This design was run with modified .lib files in place of the original ASAP7 PDK's. Gate delays, capacitances and power were changed (see the excerpt below), so these are not the results of the original ASAP7. The PDK's .lef, .gds and wire RC files are unchanged.

### config.mk
export PLATFORM = asap7
export DESIGN_NAME = booth_pp_sequencer
export DESIGN_NICKNAME = d
export VERILOG_FILES = /design/src/rtl/booth_pp_sequencer.sv
export SDC_FILE = /design/constraint.sdc
export NUM_CORES = 1
export LEC_CHECK = 0
export BUFFER_PORTS_ARGS = -buffer_cell BUFx2_ASAP7_75t_R
export CAP_MARGIN = 20
export CORE_MARGIN = 1
export CORE_UTILIZATION = 45
export CORNER = TC
export DETAILED_ROUTE_END_ITERATION = 10
export PLACE_DENSITY = 0.65
export SLEW_MARGIN = 25
export SYNTH_ARGS = -nofsm -noshare
export SYNTH_HDL_FRONTEND = slang
export SYNTH_SLANG_ARGS = --single-unit
export TC_NLDM_LIB_FILES = /design/modified/asap7sc7p5t_AO_RVT_TT_nldm_211120.lib /design/modified/asap7sc7p5t_INVBUF_RVT_TT_nldm_220122.lib /design/modified/asap7sc7p5t_OA_RVT_TT_nldm_211120.lib /design/modified/asap7sc7p5t_SIMPLE_RVT_TT_nldm_211120.lib /design/modified/asap7sc7p5t_SEQ_RVT_TT_nldm_220123.lib
### constraint.sdc
# times in ps, capacitances in fF
create_clock -name clk -period 438 [get_ports clk]
set_input_delay 43.8 -clock clk [delete_from_list [all_inputs] [get_ports clk]]
set_output_delay 43.8 -clock clk [all_outputs]
set_load 2 [all_outputs]
### src/rtl/booth_pp_sequencer.sv
// booth_pp_sequencer
// Sequential radix-4 Modified Booth partial-product generator. One operand
// pair is accepted in IDLE. The multiplier is then recoded one overlapping
// triplet per step, and one shifted, sign-extended partial product is emitted
// per pp handshake. The partial products are also summed internally, and the
// resulting product is published for one cycle in DONE.
//
// Ports:
//   clk, rst           clock, asynchronous active-high reset
//   in_valid/in_ready  operand handshake (in_a multiplicand, in_b multiplier)
//   pp_valid/pp_ready  partial-product handshake
//   pp_data            partial product, shifted by 2*pp_index, modulo 2^(2*WIDTH)
//   pp_digit           Booth digit {neg,two,one}
//   pp_index, pp_last  partial-product number and last flag
//   prod, prod_valid   accumulated product and its one-cycle update pulse
module booth_pp_sequencer #(
  parameter int WIDTH = 8
) (
  input  logic                           clk,
  input  logic                           rst,
  input  logic                           in_valid,
  output logic                           in_ready,
  input  logic [WIDTH-1:0]               in_a,
  input  logic [WIDTH-1:0]               in_b,
  output logic                           pp_valid,
  input  logic                           pp_ready,
  output logic [2*WIDTH-1:0]             pp_data,
  output logic [2:0]                     pp_digit,
  output logic [$clog2(WIDTH/2)-1:0]     pp_index,
  output logic                           pp_last,
  output logic [2*WIDTH-1:0]             prod,
  output logic                           prod_valid
);

  localparam int NPP = WIDTH / 2;
  localparam int IW  = $clog2(NPP);
  localparam int PW  = 2 * WIDTH;

  typedef enum logic [1:0] {IDLE, GEN, DONE} state_t;

  state_t           state;
  logic [WIDTH-1:0] a_reg;
  logic [WIDTH:0]   b_reg;    // multiplier with the implicit B[-1]=0 appended at bit 0
  logic [PW-1:0]    acc_reg;

  // The next partial product is computed ahead of time so that the pp outputs
  // can be registered. In IDLE the source is the incoming pair at index 0.
  // In GEN it is the latched pair at the following index.
  logic [WIDTH-1:0] src_a;
  logic [WIDTH:0]   src_b;
  logic [IW-1:0]    nxt_idx;
  logic [2:0]       trip;
  logic [2:0]       nxt_digit;
  logic [PW-1:0]    a_ext;
  logic [PW-1:0]    mag;
  logic [PW-1:0]    nxt_data;
  logic             nxt_last;

  always_comb begin
    src_a   = a_reg;
    src_b   = b_reg;
    nxt_idx = pp_index + 1'b1;
    if (state == IDLE) begin
      src_a   = in_a;
      src_b   = {in_b, 1'b0};
      nxt_idx = '0;
    end

    // Triplet {B[2i+1],B[2i],B[2i-1]} sits at bits [2i+2:2i] of src_b.
    trip = 3'(src_b >> {nxt_idx, 1'b0});

    case (trip)
      3'b001, 3'b010: nxt_digit = 3'b001;  // +1
      3'b011:         nxt_digit = 3'b010;  // +2
      3'b100:         nxt_digit = 3'b110;  // -2
      3'b101, 3'b110: nxt_digit = 3'b101;  // -1
      default:        nxt_digit = 3'b000;  // 0
    endcase

    // The magnitude is computed in the full 2*WIDTH width. This way 2*(-2^(W-1))
    // cannot overflow before negation.
    a_ext = {{WIDTH{src_a[WIDTH-1]}}, src_a};
    if (nxt_digit[1])
      mag = a_ext << 1;
    else if (nxt_digit[0])
      mag = a_ext;
    else
      mag = '0;

    nxt_data = (nxt_digit[2] ? (~mag + 1'b1) : mag) << {nxt_idx, 1'b0};
    nxt_last = (nxt_idx == IW'(NPP - 1));
  end

  always_ff @(posedge clk or posedge rst) begin
    if (rst) begin
      state      <= IDLE;
      in_ready   <= 1'b1;
      pp_valid   <= 1'b0;
      pp_data    <= '0;
      pp_digit   <= 3'b000;
      pp_index   <= '0;
      pp_last    <= 1'b0;
      prod       <= '0;
      prod_valid <= 1'b0;
      acc_reg    <= '0;
      a_reg      <= '0;
      b_reg      <= '0;
    end else begin
      prod_valid <= 1'b0;
      case (state)
        IDLE: begin
          if (in_valid) begin
            a_reg    <= in_a;
            b_reg    <= {in_b, 1'b0};
            acc_reg  <= '0;
            in_ready <= 1'b0;
            pp_valid <= 1'b1;
            pp_data  <= nxt_data;
            pp_digit <= nxt_digit;
            pp_index <= nxt_idx;
            pp_last  <= nxt_last;
            state    <= GEN;
          end
        end
        GEN: begin
          if (pp_ready) begin
            acc_reg <= acc_reg + pp_data;
            if (pp_last) begin
              // The accumulator is bypassed so that prod includes the final partial product.
              pp_valid   <= 1'b0;
              prod       <= acc_reg + pp_data;
              prod_valid <= 1'b1;
              state      <= DONE;
            end else begin
              pp_data  <= nxt_data;
              pp_digit <= nxt_digit;
              pp_index <= nxt_idx;
              pp_last  <= nxt_last;
            end
          end
        end
        DONE: begin
          in_ready <= 1'b1;
          state    <= IDLE;
        end
        default: state <= IDLE;
      endcase
    end
  end

endmodule

### asap7_excerpts/config.mk
# From asap7/config.mk (excerpt)
# The design's config.mk overrides what is set with ?=.
export DONT_USE_CELLS          = *x1p*_ASAP7* *xp*_ASAP7*
export DONT_USE_CELLS          += SDF* ICG*
export IO_PLACER_H             ?= M4
export IO_PLACER_V             ?= M5
export MIN_ROUTING_LAYER       ?= M2
export MIN_CLK_ROUTING_LAYER   ?= M4
export MAX_ROUTING_LAYER       ?= M7
### asap7_excerpts/tech.lef
# From asap7/lef/asap7_tech_1x_201209.lef (excerpt)
LAYER M2
  TYPE ROUTING ;
  DIRECTION HORIZONTAL ;
  WIDTH 0.018 ;
  PITCH 0.045 0.036 ;
END M2
LAYER M3
  TYPE ROUTING ;
  DIRECTION VERTICAL ;
  PITCH 0.036 ;
  WIDTH 0.018 ;
END M3
LAYER M4
  TYPE ROUTING ;
  DIRECTION HORIZONTAL ;
  PITCH 0.048 ;
  WIDTH 0.024 ;
END M4
LAYER M5
  TYPE ROUTING ;
  DIRECTION VERTICAL ;
  PITCH 0.048 ;
  WIDTH 0.024 ;
END M5
LAYER M6
  TYPE ROUTING ;
  DIRECTION HORIZONTAL ;
  PITCH 0.064 ;
  WIDTH 0.032 ;
END M6
LAYER M7
  TYPE ROUTING ;
  DIRECTION VERTICAL ;
  PITCH 0.064 ;
  WIDTH 0.032 ;
  TYPE ROUTING ;
  DIRECTION VERTICAL ;
END M7
# From asap7/lef/asap7sc7p5t_28_R_1x_220121a.lef (excerpt)
SITE asap7sc7p5t
  CLASS CORE ;
  SIZE 0.054 BY 0.270 ;
END asap7sc7p5t
### asap7_excerpts/setRC.tcl
# From asap7/setRC.tcl (excerpt)
# Resistance in kohm and capacitance in fF, per um of wire. Final timing uses extracted values instead.
set_layer_rc -layer M2 -resistance 4.62311E-02 -capacitance 1.84542E-01
set_layer_rc -layer M3 -resistance 3.63251E-02 -capacitance 1.53955E-01
set_layer_rc -layer M4 -resistance 2.03083E-02 -capacitance 1.89434E-01
set_layer_rc -layer M5 -resistance 1.93005E-02 -capacitance 1.71593E-01
set_layer_rc -layer M6 -resistance 1.18619E-02 -capacitance 1.76146E-01
set_layer_rc -layer M7 -resistance 1.25311E-02 -capacitance 1.47030E-01
set_wire_rc -signal -resistance 3.23151E-02 -capacitance 1.73323E-01
set_wire_rc -clock -resistance 5.13971E-02 -capacitance 1.44549E-01
### asap7_excerpts/modified/cells.lib
/* Modified .lib (not the original ASAP7 values) */
/* Excerpt of the modified library that the flow read. Cells: for some kinds of gate, the type with
   the most total area after synthesis of the first run. It also covers part of the worst setup path
   after layout of the first run. Some of that path's arcs have their delay table, with only the
   index points near the path's slews and loads. Of an arc's conditions, only those that set its
   delay on the path are kept. Further tables are examples, with their first few index points only.
   All files have the units and conditions of the first. Other cells, attributes and tables are
   omitted. */
/* /design/modified/asap7sc7p5t_AO_RVT_TT_nldm_211120.lib (modified) */
library (asap7sc7p5t_AO_RVT_TT_nldm_211120) {
  delay_model : table_lookup;
  capacitive_load_unit (1,ff);
  leakage_power_unit : "1pW";
  time_unit : "1ps";
  voltage_unit : "1V";
  nom_voltage : 0.7;
  lu_table_template (delay_template_7x7_x1) {
    variable_1 : input_net_transition;
    variable_2 : total_output_net_capacitance;
  }
  power_lut_template (power_template_7x7_x1) {
    variable_1 : input_transition_time;
    variable_2 : total_output_net_capacitance;
  }
  cell (AO21x1_ASAP7_75t_R) {
    area : 0.08748;
    leakage_power () {
      value : 179.573;
    }
    pin (Y) {
      direction : output;
      function : "(A1 * A2) + (B)";
      timing () {
        related_pin : "B";
        timing_sense : positive_unate;
        timing_type : combinational;
        when : "(!A1 * A2)";
        cell_fall (delay_template_7x7_x1) {
          index_1 ("5, 10");
          index_2 ("0.72, 1.44");
          values ( \
            "17.2723, 19.8048", \
            "18.3085, 20.8412" \
          );
        }
      }
      internal_power () {
        related_pin : "B";
        when : "(!A1 * !A2)";
        rise_power (power_template_7x7_x1) {
          index_1 ("5, 10");
          index_2 ("0.72, 1.44");
          values ( \
            "0.118254, 0.122997", \
            "0.113387, 0.117862" \
          );
        }
      }
    }
    pin (A1) {
      direction : input;
      capacitance : 0.461501;
    }
    pin (A2) {
      direction : input;
      capacitance : 0.473117;
    }
    pin (B) {
      direction : input;
      capacitance : 0.473712;
    }
  }
}
/* /design/modified/asap7sc7p5t_INVBUF_RVT_TT_nldm_220122.lib (modified) */
library (asap7sc7p5t_INVBUF_RVT_TT_nldm_211120) {
  lu_table_template (delay_template_7x7_x1) {
    variable_1 : input_net_transition;
    variable_2 : total_output_net_capacitance;
  }
  cell (BUFx2_ASAP7_75t_R) {
    area : 0.0729;
    leakage_power () {
      value : 216.917;
    }
    pin (Y) {
      direction : output;
      function : "A";
    }
    pin (A) {
      direction : input;
      capacitance : 0.427423;
    }
  }
  cell (BUFx3_ASAP7_75t_R) {
    area : 0.08748;
    pin (Y) {
      direction : output;
      function : "A";
      timing () {
        related_pin : "A";
        timing_sense : positive_unate;
        timing_type : combinational;
        cell_rise (delay_template_7x7_x1) {
          index_1 ("20, 40, 80, 160");
          index_2 ("11.52, 23.04");
          values ( \
            "28.8518, 41.6065", \
            "33.3892, 46.1303", \
            "39.394, 52.1589", \
            "47.548, 60.2689" \
          );
        }
      }
    }
    pin (A) {
      direction : input;
      capacitance : 0.503672;
    }
  }
  cell (INVx1_ASAP7_75t_R) {
    area : 0.04374;
    leakage_power () {
      value : 71.6223;
    }
    pin (Y) {
      direction : output;
      function : "!A";
      timing () {
        related_pin : "A";
        timing_sense : negative_unate;
        timing_type : combinational;
        cell_rise (delay_template_7x7_x1) {
          index_1 ("5, 10, 20");
          index_2 ("0.72, 1.44");
          values ( \
            "4.97315, 7.0857", \
            "6.26354, 8.36345", \
            "8.3471, 10.9934" \
          );
        }
      }
    }
    pin (A) {
      direction : input;
      capacitance : 0.52074;
    }
  }
}
/* /design/modified/asap7sc7p5t_OA_RVT_TT_nldm_211120.lib (modified) */
library (asap7sc7p5t_OA_RVT_TT_nldm_211120) {
  lu_table_template (delay_template_7x7_x1) {
    variable_1 : input_net_transition;
    variable_2 : total_output_net_capacitance;
  }
  power_lut_template (power_template_7x7_x1) {
    variable_1 : input_transition_time;
    variable_2 : total_output_net_capacitance;
  }
  cell (OA21x2_ASAP7_75t_R) {
    area : 0.10206;
    leakage_power () {
      value : 240.06;
    }
    pin (Y) {
      direction : output;
      function : "(A1 * B) + (A2 * B)";
      timing () {
        related_pin : "B";
        timing_sense : positive_unate;
        timing_type : combinational;
        when : "(A1 * !A2)";
        cell_rise (delay_template_7x7_x1) {
          index_1 ("20, 40, 80");
          index_2 ("1.44, 2.88");
          values ( \
            "23.4661, 26.8793", \
            "27.2445, 30.6992", \
            "32.9152, 36.4639" \
          );
        }
      }
      internal_power () {
        related_pin : "B";
        when : "(!A1 * A2)";
        rise_power (power_template_7x7_x1) {
          index_1 ("5, 10, 20");
          index_2 ("1.44, 2.88");
          values ( \
            "0.216256, 0.226707", \
            "0.211646, 0.221781", \
            "0.206436, 0.211128" \
          );
        }
      }
    }
    pin (A1) {
      direction : input;
      capacitance : 0.488122;
    }
    pin (A2) {
      direction : input;
      capacitance : 0.514704;
    }
    pin (B) {
      direction : input;
      capacitance : 0.503936;
    }
  }
}
/* /design/modified/asap7sc7p5t_SIMPLE_RVT_TT_nldm_211120.lib (modified) */
library (asap7sc7p5t_SIMPLE_RVT_TT_nldm_211120) {
  lu_table_template (delay_template_7x7_x1) {
    variable_1 : input_net_transition;
    variable_2 : total_output_net_capacitance;
  }
  cell (AND2x2_ASAP7_75t_R) {
    area : 0.08748;
    leakage_power () {
      value : 185.735;
    }
    pin (Y) {
      direction : output;
      function : "(A * B)";
      timing () {
        related_pin : "A";
        timing_sense : positive_unate;
        timing_type : combinational;
        cell_rise (delay_template_7x7_x1) {
          index_1 ("5, 10");
          index_2 ("1.44, 2.88, 5.76");
          values ( \
            "15.6973, 18.5918, 23.6209", \
            "16.6758, 19.5616, 24.61" \
          );
        }
      }
    }
    pin (A) {
      direction : input;
      capacitance : 0.454326;
    }
    pin (B) {
      direction : input;
      capacitance : 0.494743;
    }
  }
  cell (MAJx2_ASAP7_75t_R) {
    area : 0.13122;
    leakage_power () {
      value : 194.675;
    }
    pin (Y) {
      direction : output;
      function : "(A * B) + (A * C) + (B * C)";
      timing () {
        related_pin : "A";
        timing_sense : positive_unate;
        timing_type : combinational;
        cell_rise (delay_template_7x7_x1) {
          index_1 ("5, 10");
          index_2 ("1.44, 2.88, 5.76");
          values ( \
            "12.8658, 15.1488, 19.0252", \
            "13.7416, 16.0201, 19.8963" \
          );
        }
      }
    }
    pin (A) {
      direction : input;
      capacitance : 0.519928;
    }
    pin (B) {
      direction : input;
      capacitance : 0.981108;
    }
    pin (C) {
      direction : input;
      capacitance : 0.834339;
    }
  }
  cell (NAND2x1_ASAP7_75t_R) {
    area : 0.08748;
    leakage_power () {
      value : 140.503;
    }
    pin (Y) {
      direction : output;
      function : "(!A) + (!B)";
      timing () {
        related_pin : "A";
        timing_sense : negative_unate;
        timing_type : combinational;
        cell_rise (delay_template_7x7_x1) {
          index_1 ("40, 80");
          index_2 ("2.88, 5.76, 11.52, 23.04");
          values ( \
            "18.6442, 25.3585, 38.452, 64.9281", \
            "25.4922, 33.8412, 47.3436, 73.486" \
          );
        }
      }
    }
    pin (A) {
      direction : input;
      capacitance : 0.831754;
    }
    pin (B) {
      direction : input;
      capacitance : 0.831878;
    }
  }
  cell (NOR2x1_ASAP7_75t_R) {
    area : 0.08748;
    leakage_power () {
      value : 63.1884;
    }
    pin (Y) {
      direction : output;
      function : "(!A * !B)";
    }
    pin (A) {
      direction : input;
      capacitance : 0.961306;
    }
    pin (B) {
      direction : input;
      capacitance : 0.976493;
    }
  }
  cell (NOR3x1_ASAP7_75t_R) {
    area : 0.16038;
    pin (Y) {
      direction : output;
      function : "(!A * !B * !C)";
      timing () {
        related_pin : "B";
        timing_sense : negative_unate;
        timing_type : combinational;
        cell_fall (delay_template_7x7_x1) {
          index_1 ("20, 40, 80");
          index_2 ("1.44, 2.88");
          values ( \
            "16.612, 21.0918", \
            "21.97, 27.5039", \
            "29.6587, 36.7385" \
          );
        }
      }
    }
    pin (A) {
      direction : input;
      capacitance : 1.26321;
    }
    pin (B) {
      direction : input;
      capacitance : 1.22708;
    }
    pin (C) {
      direction : input;
      capacitance : 1.18579;
    }
  }
  cell (OR3x1_ASAP7_75t_R) {
    area : 0.08748;
    leakage_power () {
      value : 116.568;
    }
    pin (Y) {
      direction : output;
      function : "(A) + (B) + (C)";
      timing () {
        related_pin : "A";
        timing_sense : positive_unate;
        timing_type : combinational;
        cell_rise (delay_template_7x7_x1) {
          index_1 ("5, 10");
          index_2 ("0.72, 1.44");
          values ( \
            "9.71243, 11.9464", \
            "10.9357, 13.1655" \
          );
        }
      }
    }
    pin (A) {
      direction : input;
      capacitance : 0.544188;
    }
    pin (B) {
      direction : input;
      capacitance : 0.508817;
    }
    pin (C) {
      direction : input;
      capacitance : 0.50908;
    }
  }
  cell (TIEHIx1_ASAP7_75t_R) {
    area : 0.04374;
    leakage_power () {
      value : 1.06974;
    }
    pin (H) {
      direction : output;
      function : "1";
    }
  }
  cell (XNOR2x2_ASAP7_75t_R) {
    area : 0.16038;
    leakage_power () {
      value : 179.768;
    }
    pin (Y) {
      direction : output;
      function : "(A * B) + (!A * !B)";
      timing () {
        related_pin : "A";
        timing_sense : positive_unate;
        timing_type : combinational;
        when : "B";
        cell_rise (delay_template_7x7_x1) {
          index_1 ("5, 10, 20");
          index_2 ("1.44, 2.88");
          values ( \
            "11.8424, 13.8409", \
            "12.4668, 14.4651", \
            "13.6825, 15.6742" \
          );
        }
      }
    }
    pin (A) {
      direction : input;
      capacitance : 0.962928;
    }
    pin (B) {
      direction : input;
      capacitance : 0.930945;
    }
  }
}
/* /design/modified/asap7sc7p5t_SEQ_RVT_TT_nldm_220123.lib (modified) */
library (asap7sc7p5t_SEQ_RVT_TT_nldm_220123) {
  lu_table_template (delay_template_7x7) {
    variable_1 : input_net_transition;
    variable_2 : total_output_net_capacitance;
  }
  power_lut_template (passive_power_template_7x1) {
    variable_1 : input_transition_time;
  }
  cell (DFFASRHQNx1_ASAP7_75t_R) {
    area : 0.37908;
    leakage_power () {
      value : 274.127;
    }
    pin (QN) {
      direction : output;
      function : "IQN";
      timing () {
        related_pin : "CLK";
        timing_sense : non_unate;
        timing_type : rising_edge;
        cell_fall (delay_template_7x7) {
          index_1 ("20, 40");
          index_2 ("5.76, 11.52");
          values ( \
            "48.8705, 61.1946", \
            "52.1034, 64.4362" \
          );
        }
      }
    }
    pin (CLK) {
      direction : input;
      capacitance : 0.430496;
      internal_power () {
        when : "(!D * !RESETN * !SETN * !QN)";
        rise_power (passive_power_template_7x1) {
          index_1 ("5, 10");
          values ( \
            "0.352458, 0.348623" \
          );
        }
      }
    }
    pin (D) {
      direction : input;
      capacitance : 0.522361;
    }
    pin (RESETN) {
      direction : input;
      capacitance : 0.688005;
    }
    pin (SETN) {
      direction : input;
      capacitance : 1.00389;
    }
    ff (IQN,IQNN) {
      clear : "!SETN";
      clocked_on : "CLK";
      next_state : "!D";
      preset : "!RESETN";
    }
  }
}
The following results are with the modified .lib, not the original.
Use of the excerpt's cells after synthesis of the first run

Cells by type:

| cell type        | count | total area (µm²) |
|---|---|---|
| DFFASRHQNx1      | 75    | 28.431 |
| OA21x2           | 64    | 6.532 |
| AO21x1           | 46    | 4.024 |
| XNOR2x2          | 24    | 3.849 |
| AND2x2           | 43    | 3.762 |
| NAND2x1          | 42    | 3.674 |
| BUFx2            | 38    | 2.770 |
| INVx1            | 61    | 2.668 |
| MAJx2            | 12    | 1.575 |
| OR3x1            | 14    | 1.225 |
| NOR2x1           | 13    | 1.137 |
| NOR3x1           | 3     | 0.481 |
| BUFx3            | 3     | 0.262 |
| TIEHIx1          | 1     | 0.044 |
| other types (29) | 157   | 21.243 |
| total            | 596   | 81.677 |

Cell delays on the worst setup path of the routed design of the first run

Loads are pin plus wire capacitance. Wire resistance can move a delay away from a plain table lookup.

Path kind: register to register
Launch clock arrival: 50.8 ps

Arc by arc:

| cell type   | arc     | transitions | wire delay to the input (ps) | slew at the input (ps) | load (fF) | arc delay (ps) | arrival at the output (ps) |
|---|---|---|---|---|---|---|---|
| DFFASRHQNx1 | CLK->QN | rise->fall  | 0.0                          | 20.1                   | 10.48     | 57.9           | 108.7 |
| NAND2x1     | A->Y    | fall->rise  | 2.1                          | 53.8                   | 7.39      | 31.7           | 142.5 |
| BUFx3       | A->Y    | rise->rise  | 0.6                          | 45.8                   | 14.30     | 36.1           | 179.2 |
| NOR2x1      | B->Y    | rise->fall  | 2.7                          | 41.7                   | 1.53      | 18.6           | 200.5 |
| AOI21x1     | B->Y    | fall->rise  | 0.0                          | 19.2                   | 4.54      | 24.5           | 225.0 |
| OA21x2      | B->Y    | rise->rise  | 0.6                          | 40.7                   | 0.89      | 26.0           | 251.6 |
| AO211x2     | A2->Y   | rise->rise  | 0.1                          | 9.8                    | 1.96      | 24.2           | 275.9 |
| AO221x1     | B2->Y   | rise->rise  | 0.1                          | 13.1                   | 7.45      | 43.8           | 319.8 |
| NOR3x1      | B->Y    | rise->fall  | 1.0                          | 61.2                   | 2.20      | 29.3           | 350.1 |
| AO32x1      | A2->Y   | fall->fall  | 0.1                          | 29.8                   | 0.61      | 28.0           | 378.2 |
| AO21x1      | B->Y    | fall->fall  | 0.1                          | 9.1                    | 1.21      | 19.8           | 398.1 |
| OA222x2     | C1->Y   | fall->fall  | 0.1                          | 10.9                   | 0.61      | 28.9           | 427.0 |

Arrival time: 427.0 ps
Data required time: 483.4 ps
Slack: 56.4 ps

The following results are with the modified .lib, not the original.
==> impl_metrics.json, run 1 <==
{
  "status": "finished clean",
  "track_usage_pct": 8.32,
  "wl_per_cell_um": 2.07,
  "worst-r2r-cell-count": 11,
  "rows": 49,
  "ys.flop_type": "DFFASRHQNx1",
  "avgSynthCellArea_um2": 0.137,
  "post_cts_resized": 0,
  "cts_buffer_depth": 2,
  "syn_to_final_growth_pct": 11.1,
  "diodes": 0,
  "hold_path.class": "primary input to register",
  "cts.sinks": 75,
  "drive_above_1_share_pct": 40.8,
  "finalSetupViolations": 0,
  "finalNetCount": 720,
  "cts_setup_buffers": 0,
  "fin_crit_sh_pct": 87.1,
  "boundaryPins": 61,
  "fin_crit_ps": 382,
  "clock.fmax_ghz": 2.62,
  "grt_pass1_wl_um": 2610,
  "setup_tns_ps": 0,
  "reg2reg_setup_slack_ps": 56,
  "start_kind": "register",
  "finClkSkew_ps": 4.08,
  "min_from": "in_b[6]",
  "ant_nets": 0,
  "drc_errors": 0,
  "worst_slew_pin_slew_ps": 160,
  "cts_buffers": 9,
  "fillers": 913,
  "yosys_warnings": 1,
  "r2r-end": "pp_data[14]",
  "port_buffers": 60,
  "ys_seq_area_share_pct": 34.8,
  "dr.first_iter.drc_count": 190,
  "place_congestion": 0.552,
  "core_area_um2": 178,
  "hold_end": "b_reg[7]",
  "drt_wl_total_um": 1660,
  "vias": 5815,
  "die_h_um": 15.5,
  "grt-ovfl-total": 0,
  "crit_type": "register to register",
  "crit_fanout": 19,
  "insertion_delay_ps": 51,
  "slew_headroom_pct": 50.1,
  "clock-root-buffer": "BUFx4",
  "ys_ff_latch": 75,
  "dpl-instance-area_um2": 88.7,
  "cts_tree": "built",
  "hold_viol": 0,
  "path_clk_slew_ps": 20,
  "h-tree-depth": 3,
  "arrival_ps": 427,
  "hpwl_um": 1270,
  "cap_violations": 0,
  "r2r_start": "state[1]",
  "synthArstFlopShare_pct": 100,
  "final_max_slew_viol_count": 0,
  "vias_per_cell": 7.26,
  "setup_ws_ps": 56.4,
  "crit_required_ps": 483,
  "yosys.cell_types.count": 43,
  "grt_pass1_vias": 5235,
  "firstDrtPassIters": 4,
  "dp_slack_ps": 65.0,
  "grt_max_degree": 47,
  "holdPathStages": 3,
  "die_w_um": 15.5,
  "design_area_um2": 90.7,
  "rsz0062_at_grt": "no",
  "initial_core_util_pct": 45.9,
  "synth_cells": 596,
  "dieArea_um2": 239,
  "cp-end-kind": "register",
  "hold_buffers": 0,
  "synth_area_um2": 81.7
}
-- cell families (layout without fill, tap and decap cells) --
| family | after synthesis | in the layout | share of synthesized area [%] |
|---|---|---|---|
| AO/OA/AOI/OAI | 210 | 210 | 31.3 |
| XOR/XNOR | 33 | 33 | 6.48 |
| adder cells (fa/ha/maj) | 14 | 14 | 2.43 |
| buffers and inverters | 109 | 142 | 7.98 |
| flip-flops | 75 | 75 | 34.8 |
| other | 1 | 75 | 0.0536 |
| AND/OR/NAND/NOR | 154 | 154 | 16.9 |
-- critical path, cell delays in order, from the launching register on --
cell and delay (ps):
DFFASRHQNx1 58, NAND2x1 32, BUFx3 36, NOR2x1 19, AOI21x1 24, OA21x2 26
AO211x2 24, AO221x1 44, NOR3x1 29, AO32x1 28, AO21x1 20, OA222x2 29
-- layout by cell type (no fill, tap or decap), types with 6 or more instances in the layout --
master	count
AO211x2	8
OR3x1	14
TIEHIx1	75
AO221x1	11
MAJx2	12
BUFx4	10
XNOR2x2	24
AO21x1	46
BUFx2	60
DFFASRHQNx1	75
XOR2x2	9
AND2x2	43
AOI21x1	8
INVx1	60
OR2x2	10
OAI21x1	14
OA222x2	6
NOR2x1	13
OA21x2	64
OAI22x1	7
NAND2x1	42
AO32x1	6
OA211x2	13
AND3x1	23
-- final cells by class --
| class | instances | area (µm²) | area share [%] |
|---|---|---|---|
| Tie cell | 75 | 3.28 | 3.62 |
| Tap cell | 98 | 2.86 | 3.15 |
| Inverter | 63 | 2.80 | 3.09 |
| Timing Repair Buffer | 63 | 4.64 | 5.11 |
| Multi-Input combinational cell | 411 | 46.7 | 51.5 |
| Clock buffer | 12 | 1.46 | 1.61 |
| Clock inverter | 4 | 0.583 | 0.643 |
| Sequential cell | 75 | 28.4 | 31.3 |
-- worst max path at each step --
stage | from | endpoint | slack (ps) | cells after the start
global route | state[1] | pp_data[14] | 45 | 11
CTS | state[1] | pp_data[14] | 61 | 11
finish | state[1] | pp_data[14] | 56 | 11
global placement | state[1] | pp_data[14] | 71 | 10
detailed placement | state[1] | pp_data[10] | 65 | 10
floorplan | pp_index[0] | pp_data[11] | 107 | 13
-- Yosys cell counts (all sizes together) (4+ instances only) --
cell       instances  share of area (%)
DFFASRHQN         75                 35
OA21              64                8.0
INV               63                3.4
AO21              47                5.1
BUF               46                4.6
AND2              44                4.8
NAND2             42                4.5
XNOR2             24                4.7
AND3              23                2.5
AO221             14                2.6
OAI21             14                2.0
OR3               14                1.5
NOR2              13                1.4
OA211             13                1.9
MAJ               12                1.9
OR2               10                1.1
XOR2               9                1.8
AO211              8                2.3
AOI21              8                1.1
OAI22              7                1.2
AO32               6               0.86
OA222              6                1.3
AOI211             5                1.1
AO22               4               0.64
OA221              4                1.1
-- metrics by stage --
step	cells	hold slack, ps	utilization (%)
2_1_floorplan	670	31.4	-
3_3_place_gp	785	33.0	49.9
3_5_place_dp	785	33.2	49.9
4_1_cts	801	9.21	51.0
5_1_grt	801	8.84	51.0
6_report	801	11.0	51.0
-- per-layer routing --
metal | wire [µm] | part of all wire, % | up-vias | GRT usage (%)
M7 | 0 | 0 | - | 0
M6 | 0 | 0 | 0 | 0
M5 | 47 | 2.8 | 0 | 2.52
M4 | 101 | 6.1 | 50 | 1.97
M3 | 872 | 53 | 262 | 17.5
M2 | 636 | 38 | 3307 | 18.4
M1 | - | - | 2196 | -
Power of run 1 is not shown: default switching activity piles up to over one toggle a cycle in this logic, so the estimate is an artifact.
==> run 2, diff against run 1 <==
--- a/config.mk
+++ b/config.mk
@@ -5,11 +5,13 @@
 export SDC_FILE = /design/constraint.sdc
 export NUM_CORES = 1
 export LEC_CHECK = 0
+export ABC_AREA = 1
 export BUFFER_PORTS_ARGS = -buffer_cell BUFx2_ASAP7_75t_R
 export CAP_MARGIN = 20
 export CORE_MARGIN = 1
 export CORE_UTILIZATION = 45
 export CORNER = TC
+export CTS_BUF_LIST = BUFx2_ASAP7_75t_R
 export DETAILED_ROUTE_END_ITERATION = 10
 export PLACE_DENSITY = 0.65
 export SLEW_MARGIN = 25
The following results are with the modified .lib, not the original.
==> run 2 against run 1 <==
Synthesized area fell by 1.0%. Hold slack worse by 2.4 ps. Global-route usage fell by 0.67 points. Non-clock buffer count rose by 1. First-iteration DRC count shrank 60%. Largest cell class unchanged.
==> impl_metrics.json, run 2 <==
{
  "status": "finished clean",
  "ys_ff_latch": 75,
  "synth_top_area_share_pct": 35.2,
  "post_cts_resized": 0,
  "yosys.area.top_type": "DFFASRHQNx1",
  "grt_max_degree": 56,
  "synthArstFlopShare_pct": 100,
  "synth.most_common_cell": "NAND2x1",
  "cts_buffer_depth": 2,
  "initial_core_util_pct": 45.8,
  "cts_setup_buffers": 0,
  "final_cell_mix": "NAND2x1 (131), INVx1 (116), DFFASRHQNx1 (75), TIEHIx1 (75), BUFx2 (69)",
  "dr.first_iter.drc_count": 76,
  "track_usage_pct": 7.65,
  "ys_seq_area_share_pct": 35.2,
  "wl_per_cell_um": 1.67,
  "finClkSkew_ps": 5.37,
  "diodes": 0,
  "max_stage_delay_ps": 47,
  "fillers": 976,
  "hpwl_um": 1140,
  "drt_wl_total_um": 1420,
  "firstDrtPassIters": 3,
  "grt_pass1_vias": 5104,
  "vias_per_cell": 6.08,
  "ys.flop_type": "DFFASRHQNx1",
  "avgSynthCellArea_um2": 0.131,
  "critPathTopFamily": "simple AND/OR/NAND/NOR gates",
  "hold_path.class": "primary input to register",
  "hold_viol": 0,
  "clock.fmax_ghz": 2.94,
  "die_h_um": 15.4,
  "rsz0062_at_grt": "no",
  "rows": 49,
  "cts.sinks": 75,
  "grt-ovfl-total": 0,
  "vias": 5159,
  "cts_buffers": 9,
  "place_congestion": 0.539,
  "setup_tns_ps": 0,
  "drive_above_1_share_pct": 22.8,
  "crit_top_cell": "NAND2x2",
  "yosys_warnings": 1,
  "design_area_um2": 90.5,
  "fin_crit_sh_pct": 77.7,
  "final_max_slew_viol_count": 0,
  "grt_pass1_wl_um": 2400,
  "yosys-top-cells-count": "NAND2x1 (131), INVx1 (117), DFFASRHQNx1 (75)",
  "cap_violations": 0,
  "final_common_cell": "NAND2x1",
  "crit_fanout": 19,
  "port_buffers": 60,
  "worst_slew_pin_slew_ps": 178,
  "ant_nets": 0,
  "cts_tree": "built",
  "die_w_um": 15.4,
  "critical-path-slowest-cell": "DFFASRHQNx1",
  "core_area_um2": 176,
  "h-tree-depth": 3,
  "dpl-instance-area_um2": 89.4,
  "fin_crit_ps": 341,
  "synth_area_um2": 80.9,
  "cp_cell_sequence": "NAND2x2 > NAND2x1 > INVx1 > NAND2x1 > NAND3x1 > NAND2x2 > INVx1 > NAND2x2 > NAND3x1 > NAND2x1 > NOR2x2 > NAND2x2 > NAND2x2 > NAND2x2 > NAND2x2 > NAND2x2 > NAND2x2 > NAND2x2 > NAND2x1 > NAND2x2",
  "start_kind": "register",
  "path_buf_inv": 2,
  "dieArea_um2": 237,
  "boundaryPins": 61,
  "finalNetCount": 768,
  "hold_buffers": 0,
  "finalSetupViolations": 0,
  "yosys.cell_types.count": 37,
  "syn_to_final_growth_pct": 12.0,
  "arrival_ps": 381,
  "drc_errors": 0,
  "crit_required_ps": 479,
  "path_clk_slew_ps": 30,
  "synth_cells": 618,
  "clock-root-buffer": "BUFx2",
  "synth.top_cells.by_area": "DFFASRHQNx1 (35%), NAND2x1 (14%), NAND3x1 (8.9%), INVx1 (6.3%), AO21x1 (4.9%)",
  "cp-end-kind": "register",
  "slew_headroom_pct": 44.3,
  "insertion_delay_ps": 52,
  "crit_type": "register to register"
}
==> run 2: changes by cell type after synthesis, moves of 26 or more <==
cell / before / now
AND2x2: 43 / 13
NAND2x2: 0 / 26
BUFx2: 38 / 12
INVx1: 61 / 117
NAND3x1: 0 / 45
NAND2x1: 42 / 131
OA21x2: 64 / 11
==> run 2: final cells by class <==
type	instances	area, µm²	area share, %
tie	75	3.28	3.62
clock inverter	6	0.437	0.483
timing repair buffer	64	4.72	5.22
clock buffer	9	0.656	0.725
multi-input combinational	399	44.7	49.3
sequential	75	28.4	31.4
tap	98	2.86	3.16
inverter	122	5.50	6.07
==> run 2: per-stage QoR <==
| step | util, % | hold WS, ps | setup WS [ps] | std cells |
|---|---|---|---|---|
| global placement | 50.7 | 33.3 | 111 | 833 |
| global route | 51.3 | 3.25 | 77.2 | 848 |
| detailed placement | 50.7 | 34.3 | 105 | 833 |
| finish | 51.3 | 8.57 | 97.5 | 848 |
| floorplan | - | 31.8 | 188 | 692 |
| CTS | 51.3 | 5.75 | 98.0 | 848 |
==> run 2: worst paths after layout <==
path / startpoint / endpoint / slack [ps] / cells past startpoint
max: state[0] / pp_data[10] / 97 / 20
min: in_b[3] / b_reg[4] / 9 / 3
max reg2reg: state[0] / pp_data[10] / 97 / 20
min reg2reg: b_reg[5] / b_reg[5] / 33 / 1
max in group asynchronous: rst / acc_reg[9] / 299 / 3
min in group asynchronous: rst / pp_valid / 33 / 2
==> run 2: cell families after synthesis <==
| logic type | synth area share [%] |
|---|---|
| xor gates and xnor gates | 5.41 |
| DFF | 35.2 |
| other | 0.0541 |
| buffers and inverters | 9.56 |
| adders and majority gates | 0.667 |
| and+or+nand+nor | 34.9 |
| AOI/OAI and AO/OA | 14.2 |
==> run 2: worst min-delay path, cell delays in order <==
cell and delay [ps]:
BUFx2 14, NAND2x2 7, OAI22x1 7
==> run 2: layer usage <==
layer	GRT usage (%)	routed length [µm]	vias to the layer above
M7	0	0	-
M4	1.94	84	46
M2	16.9	554	2815
M1	-	-	2077
M3	16.2	744	221
M6	0	0	0
M5	2.10	37	0
Power of run 2 is left out for the same reason.
==> run 3, diff against run 2 <==
--- a/config.mk
+++ b/config.mk
@@ -13,7 +13,7 @@
 export CORNER = TC
 export CTS_BUF_LIST = BUFx2_ASAP7_75t_R
 export DETAILED_ROUTE_END_ITERATION = 10
-export PLACE_DENSITY = 0.65
+export PLACE_DENSITY = 0.68
 export SLEW_MARGIN = 25
 export SYNTH_ARGS = -nofsm -noshare
 export SYNTH_HDL_FRONTEND = slang
==> constraint.sdc (replaced) <==
# times in ps, capacitances in fF
create_clock -name clk -period 310 [get_ports clk]
set_input_delay 31 -clock clk [delete_from_list [all_inputs] [get_ports clk]]
set_output_delay 31 -clock clk [all_outputs]
set_load 2 [all_outputs]
The following results are with the modified .lib, not the original.
==> run 3 against run 2 <==
Die area stayed put. Critical path type unchanged. Clock-buffer cell count is the same. Critical path depth rose by 1. Via count increased by 1.4%. Setup slack worse by 75 ps. Register-to-register slack got worse by 75 ps. Critical endpoint is now pp_data[13]. Flip-flop and latch count unchanged. Sequential share of layout area down 0.55 points. Largest cell class unchanged. Design area up 1.8%.
==> impl_metrics.json, run 3 (same netlist as run 2, synthesis figures left out) <==
{
  "cts_tree": "built",
  "cap_violations": 0,
  "final_max_slew_viol_count": 0,
  "insertion_delay_ps": 54,
  "hold_viol": 0,
  "die_h_um": 15.4,
  "r2r_start": "state[0]",
  "crit_fanout": 11,
  "holdPathStages": 3,
  "critPathLaunch": "state[0]",
  "syn_to_final_growth_pct": 14.0,
  "worst-r2r-cell-count": 21,
  "min_from": "in_b[1]",
  "hold_path.class": "primary input to register",
  "finalSetupViolations": 0,
  "ant_nets": 0,
  "reg2reg_setup_slack_ps": 22,
  "place_congestion": 0.541,
  "port_buffers": 60,
  "start_kind": "register",
  "fin_crit_ps": 288,
  "diodes": 0,
  "cts_buffer_depth": 2,
  "r2r-end": "pp_data[13]",
  "cts.sinks": 75,
  "m3_usage_pct": 15.9,
  "initial_core_util_pct": 45.8,
  "path_clk_slew_ps": 30,
  "cp-end-kind": "register",
  "worst_slew_pin_slew_ps": 166,
  "arrival_ps": 329,
  "hold_end": "b_reg[2]",
  "drive_above_1_share_pct": 24.7,
  "h-tree-depth": 3,
  "cts_buffers": 9,
  "wl_per_cell_um": 1.64,
  "grt_max_degree": 53,
  "track_usage_pct": 7.56,
  "finalNetCount": 786,
  "hpwl_um": 1150,
  "drt_wl_total_um": 1420,
  "grt_pass1_vias": 5006,
  "clock.fmax_ghz": 3.47,
  "vias_per_cell": 6.03,
  "die_w_um": 15.4,
  "firstDrtPassIters": 2,
  "final_cell_mix": "NAND2x1 (131), INVx1 (116), BUFx2 (83), DFFASRHQNx1 (75), TIEHIx1 (75)",
  "grt-ovfl-total": 0,
  "clock-root-buffer": "BUFx2",
  "use_m2_pct": 16.7,
  "globalRoutem4Util_pct": 2.36,
  "final_common_cell": "NAND2x1",
  "boundaryPins": 61,
  "setup_tns_ps": 0,
  "drc_errors": 0,
  "post_cts_resized": 0,
  "crit_required_ps": 351,
  "rows": 49,
  "fin_crit_sh_pct": 92.9,
  "slew_headroom_pct": 48.0,
  "vias": 5231,
  "rsz0062_at_grt": "no",
  "finClkSkew_ps": 5.60,
  "core_area_um2": 176,
  "crit_type": "register to register",
  "status": "finished clean",
  "grt_pass1_wl_um": 2380,
  "busiest_layer": "M2",
  "dieArea_um2": 237,
  "dr.first_iter.drc_count": 56
}
[run 3: worst max path at each step]
stage                     depth (start not counted)  slack, ps     endpoint
after global routing                             21          6  pp_data[13]
final                                            21         22  pp_data[13]
after global placement                           21         37   pp_data[9]
after detailed placement                         21         30   pp_data[9]
after CTS                                        21         23   pp_data[9]
after floorplan                                  21         60  pp_data[13]
[run 3: metal layers]
metal | vias up | wire length (µm)
M1 | 2114 | -
M2 | 2904 | 560
M3 | 175 | 739
M4 | 38 | 87
M5 | 0 | 31
M6 | 0 | 0
M7 | - | 0
[run 3: critical path: stages (launching register included)]
cell	delay (ps)
DFFASRHQNx1	46
NAND2x2	16
BUFx3	29
NAND2x1	11
INVx1	7
NAND2x1	7
INVx1	7
AOI21x1	13
NAND2x2	11
NAND2x2	16
NAND3x1	7
NAND2x1	11
NOR2x2	17
NAND2x2	8
NAND2x2	8
NAND2x2	10
NAND2x2	5
NAND2x2	11
NAND2x2	8
NAND2x2	7
NAND2x1	6
NAND2x2	7
[run 3: layout make-up]
type / instances / area (µm²)
Tap cell: 98 / 2.86
Clock inverter: 7 / 0.569
Timing Repair Buffer: 82 / 6.21
Tie cell: 75 / 3.28
Inverter: 122 / 5.50
Sequential cell: 75 / 28.4
Fill cell: 947 / 84.3
Multi-Input combinational cell: 399 / 44.7
Clock buffer: 9 / 0.656
[run 3: repair_timing]
item                       in CTS  in global routing
setup buffers                   0                  0
hold buffers                   12                  2
hold endpoints to repair       12                  2
setup endpoints to repair       0                  0
[run 3: stage by stage]
stage / hold slack (ps) / instances / setup slack (ps) / instance area [µm²] / util (%)
floorplan: 31.8 / 692 / 59.6 / 84.1 / -
global placement: 33.1 / 837 / 36.5 / 89.9 / 51.0
detailed placement: 33.4 / 837 / 29.9 / 89.9 / 51.0
CTS: 1.38 / 865 / 23.3 / 92.0 / 52.1
global route: 0.886 / 867 / 5.99 / 92.2 / 52.2
finish: 6.82 / 867 / 22.1 / 92.2 / 52.2
Power of run 3 is left out for the same reason.
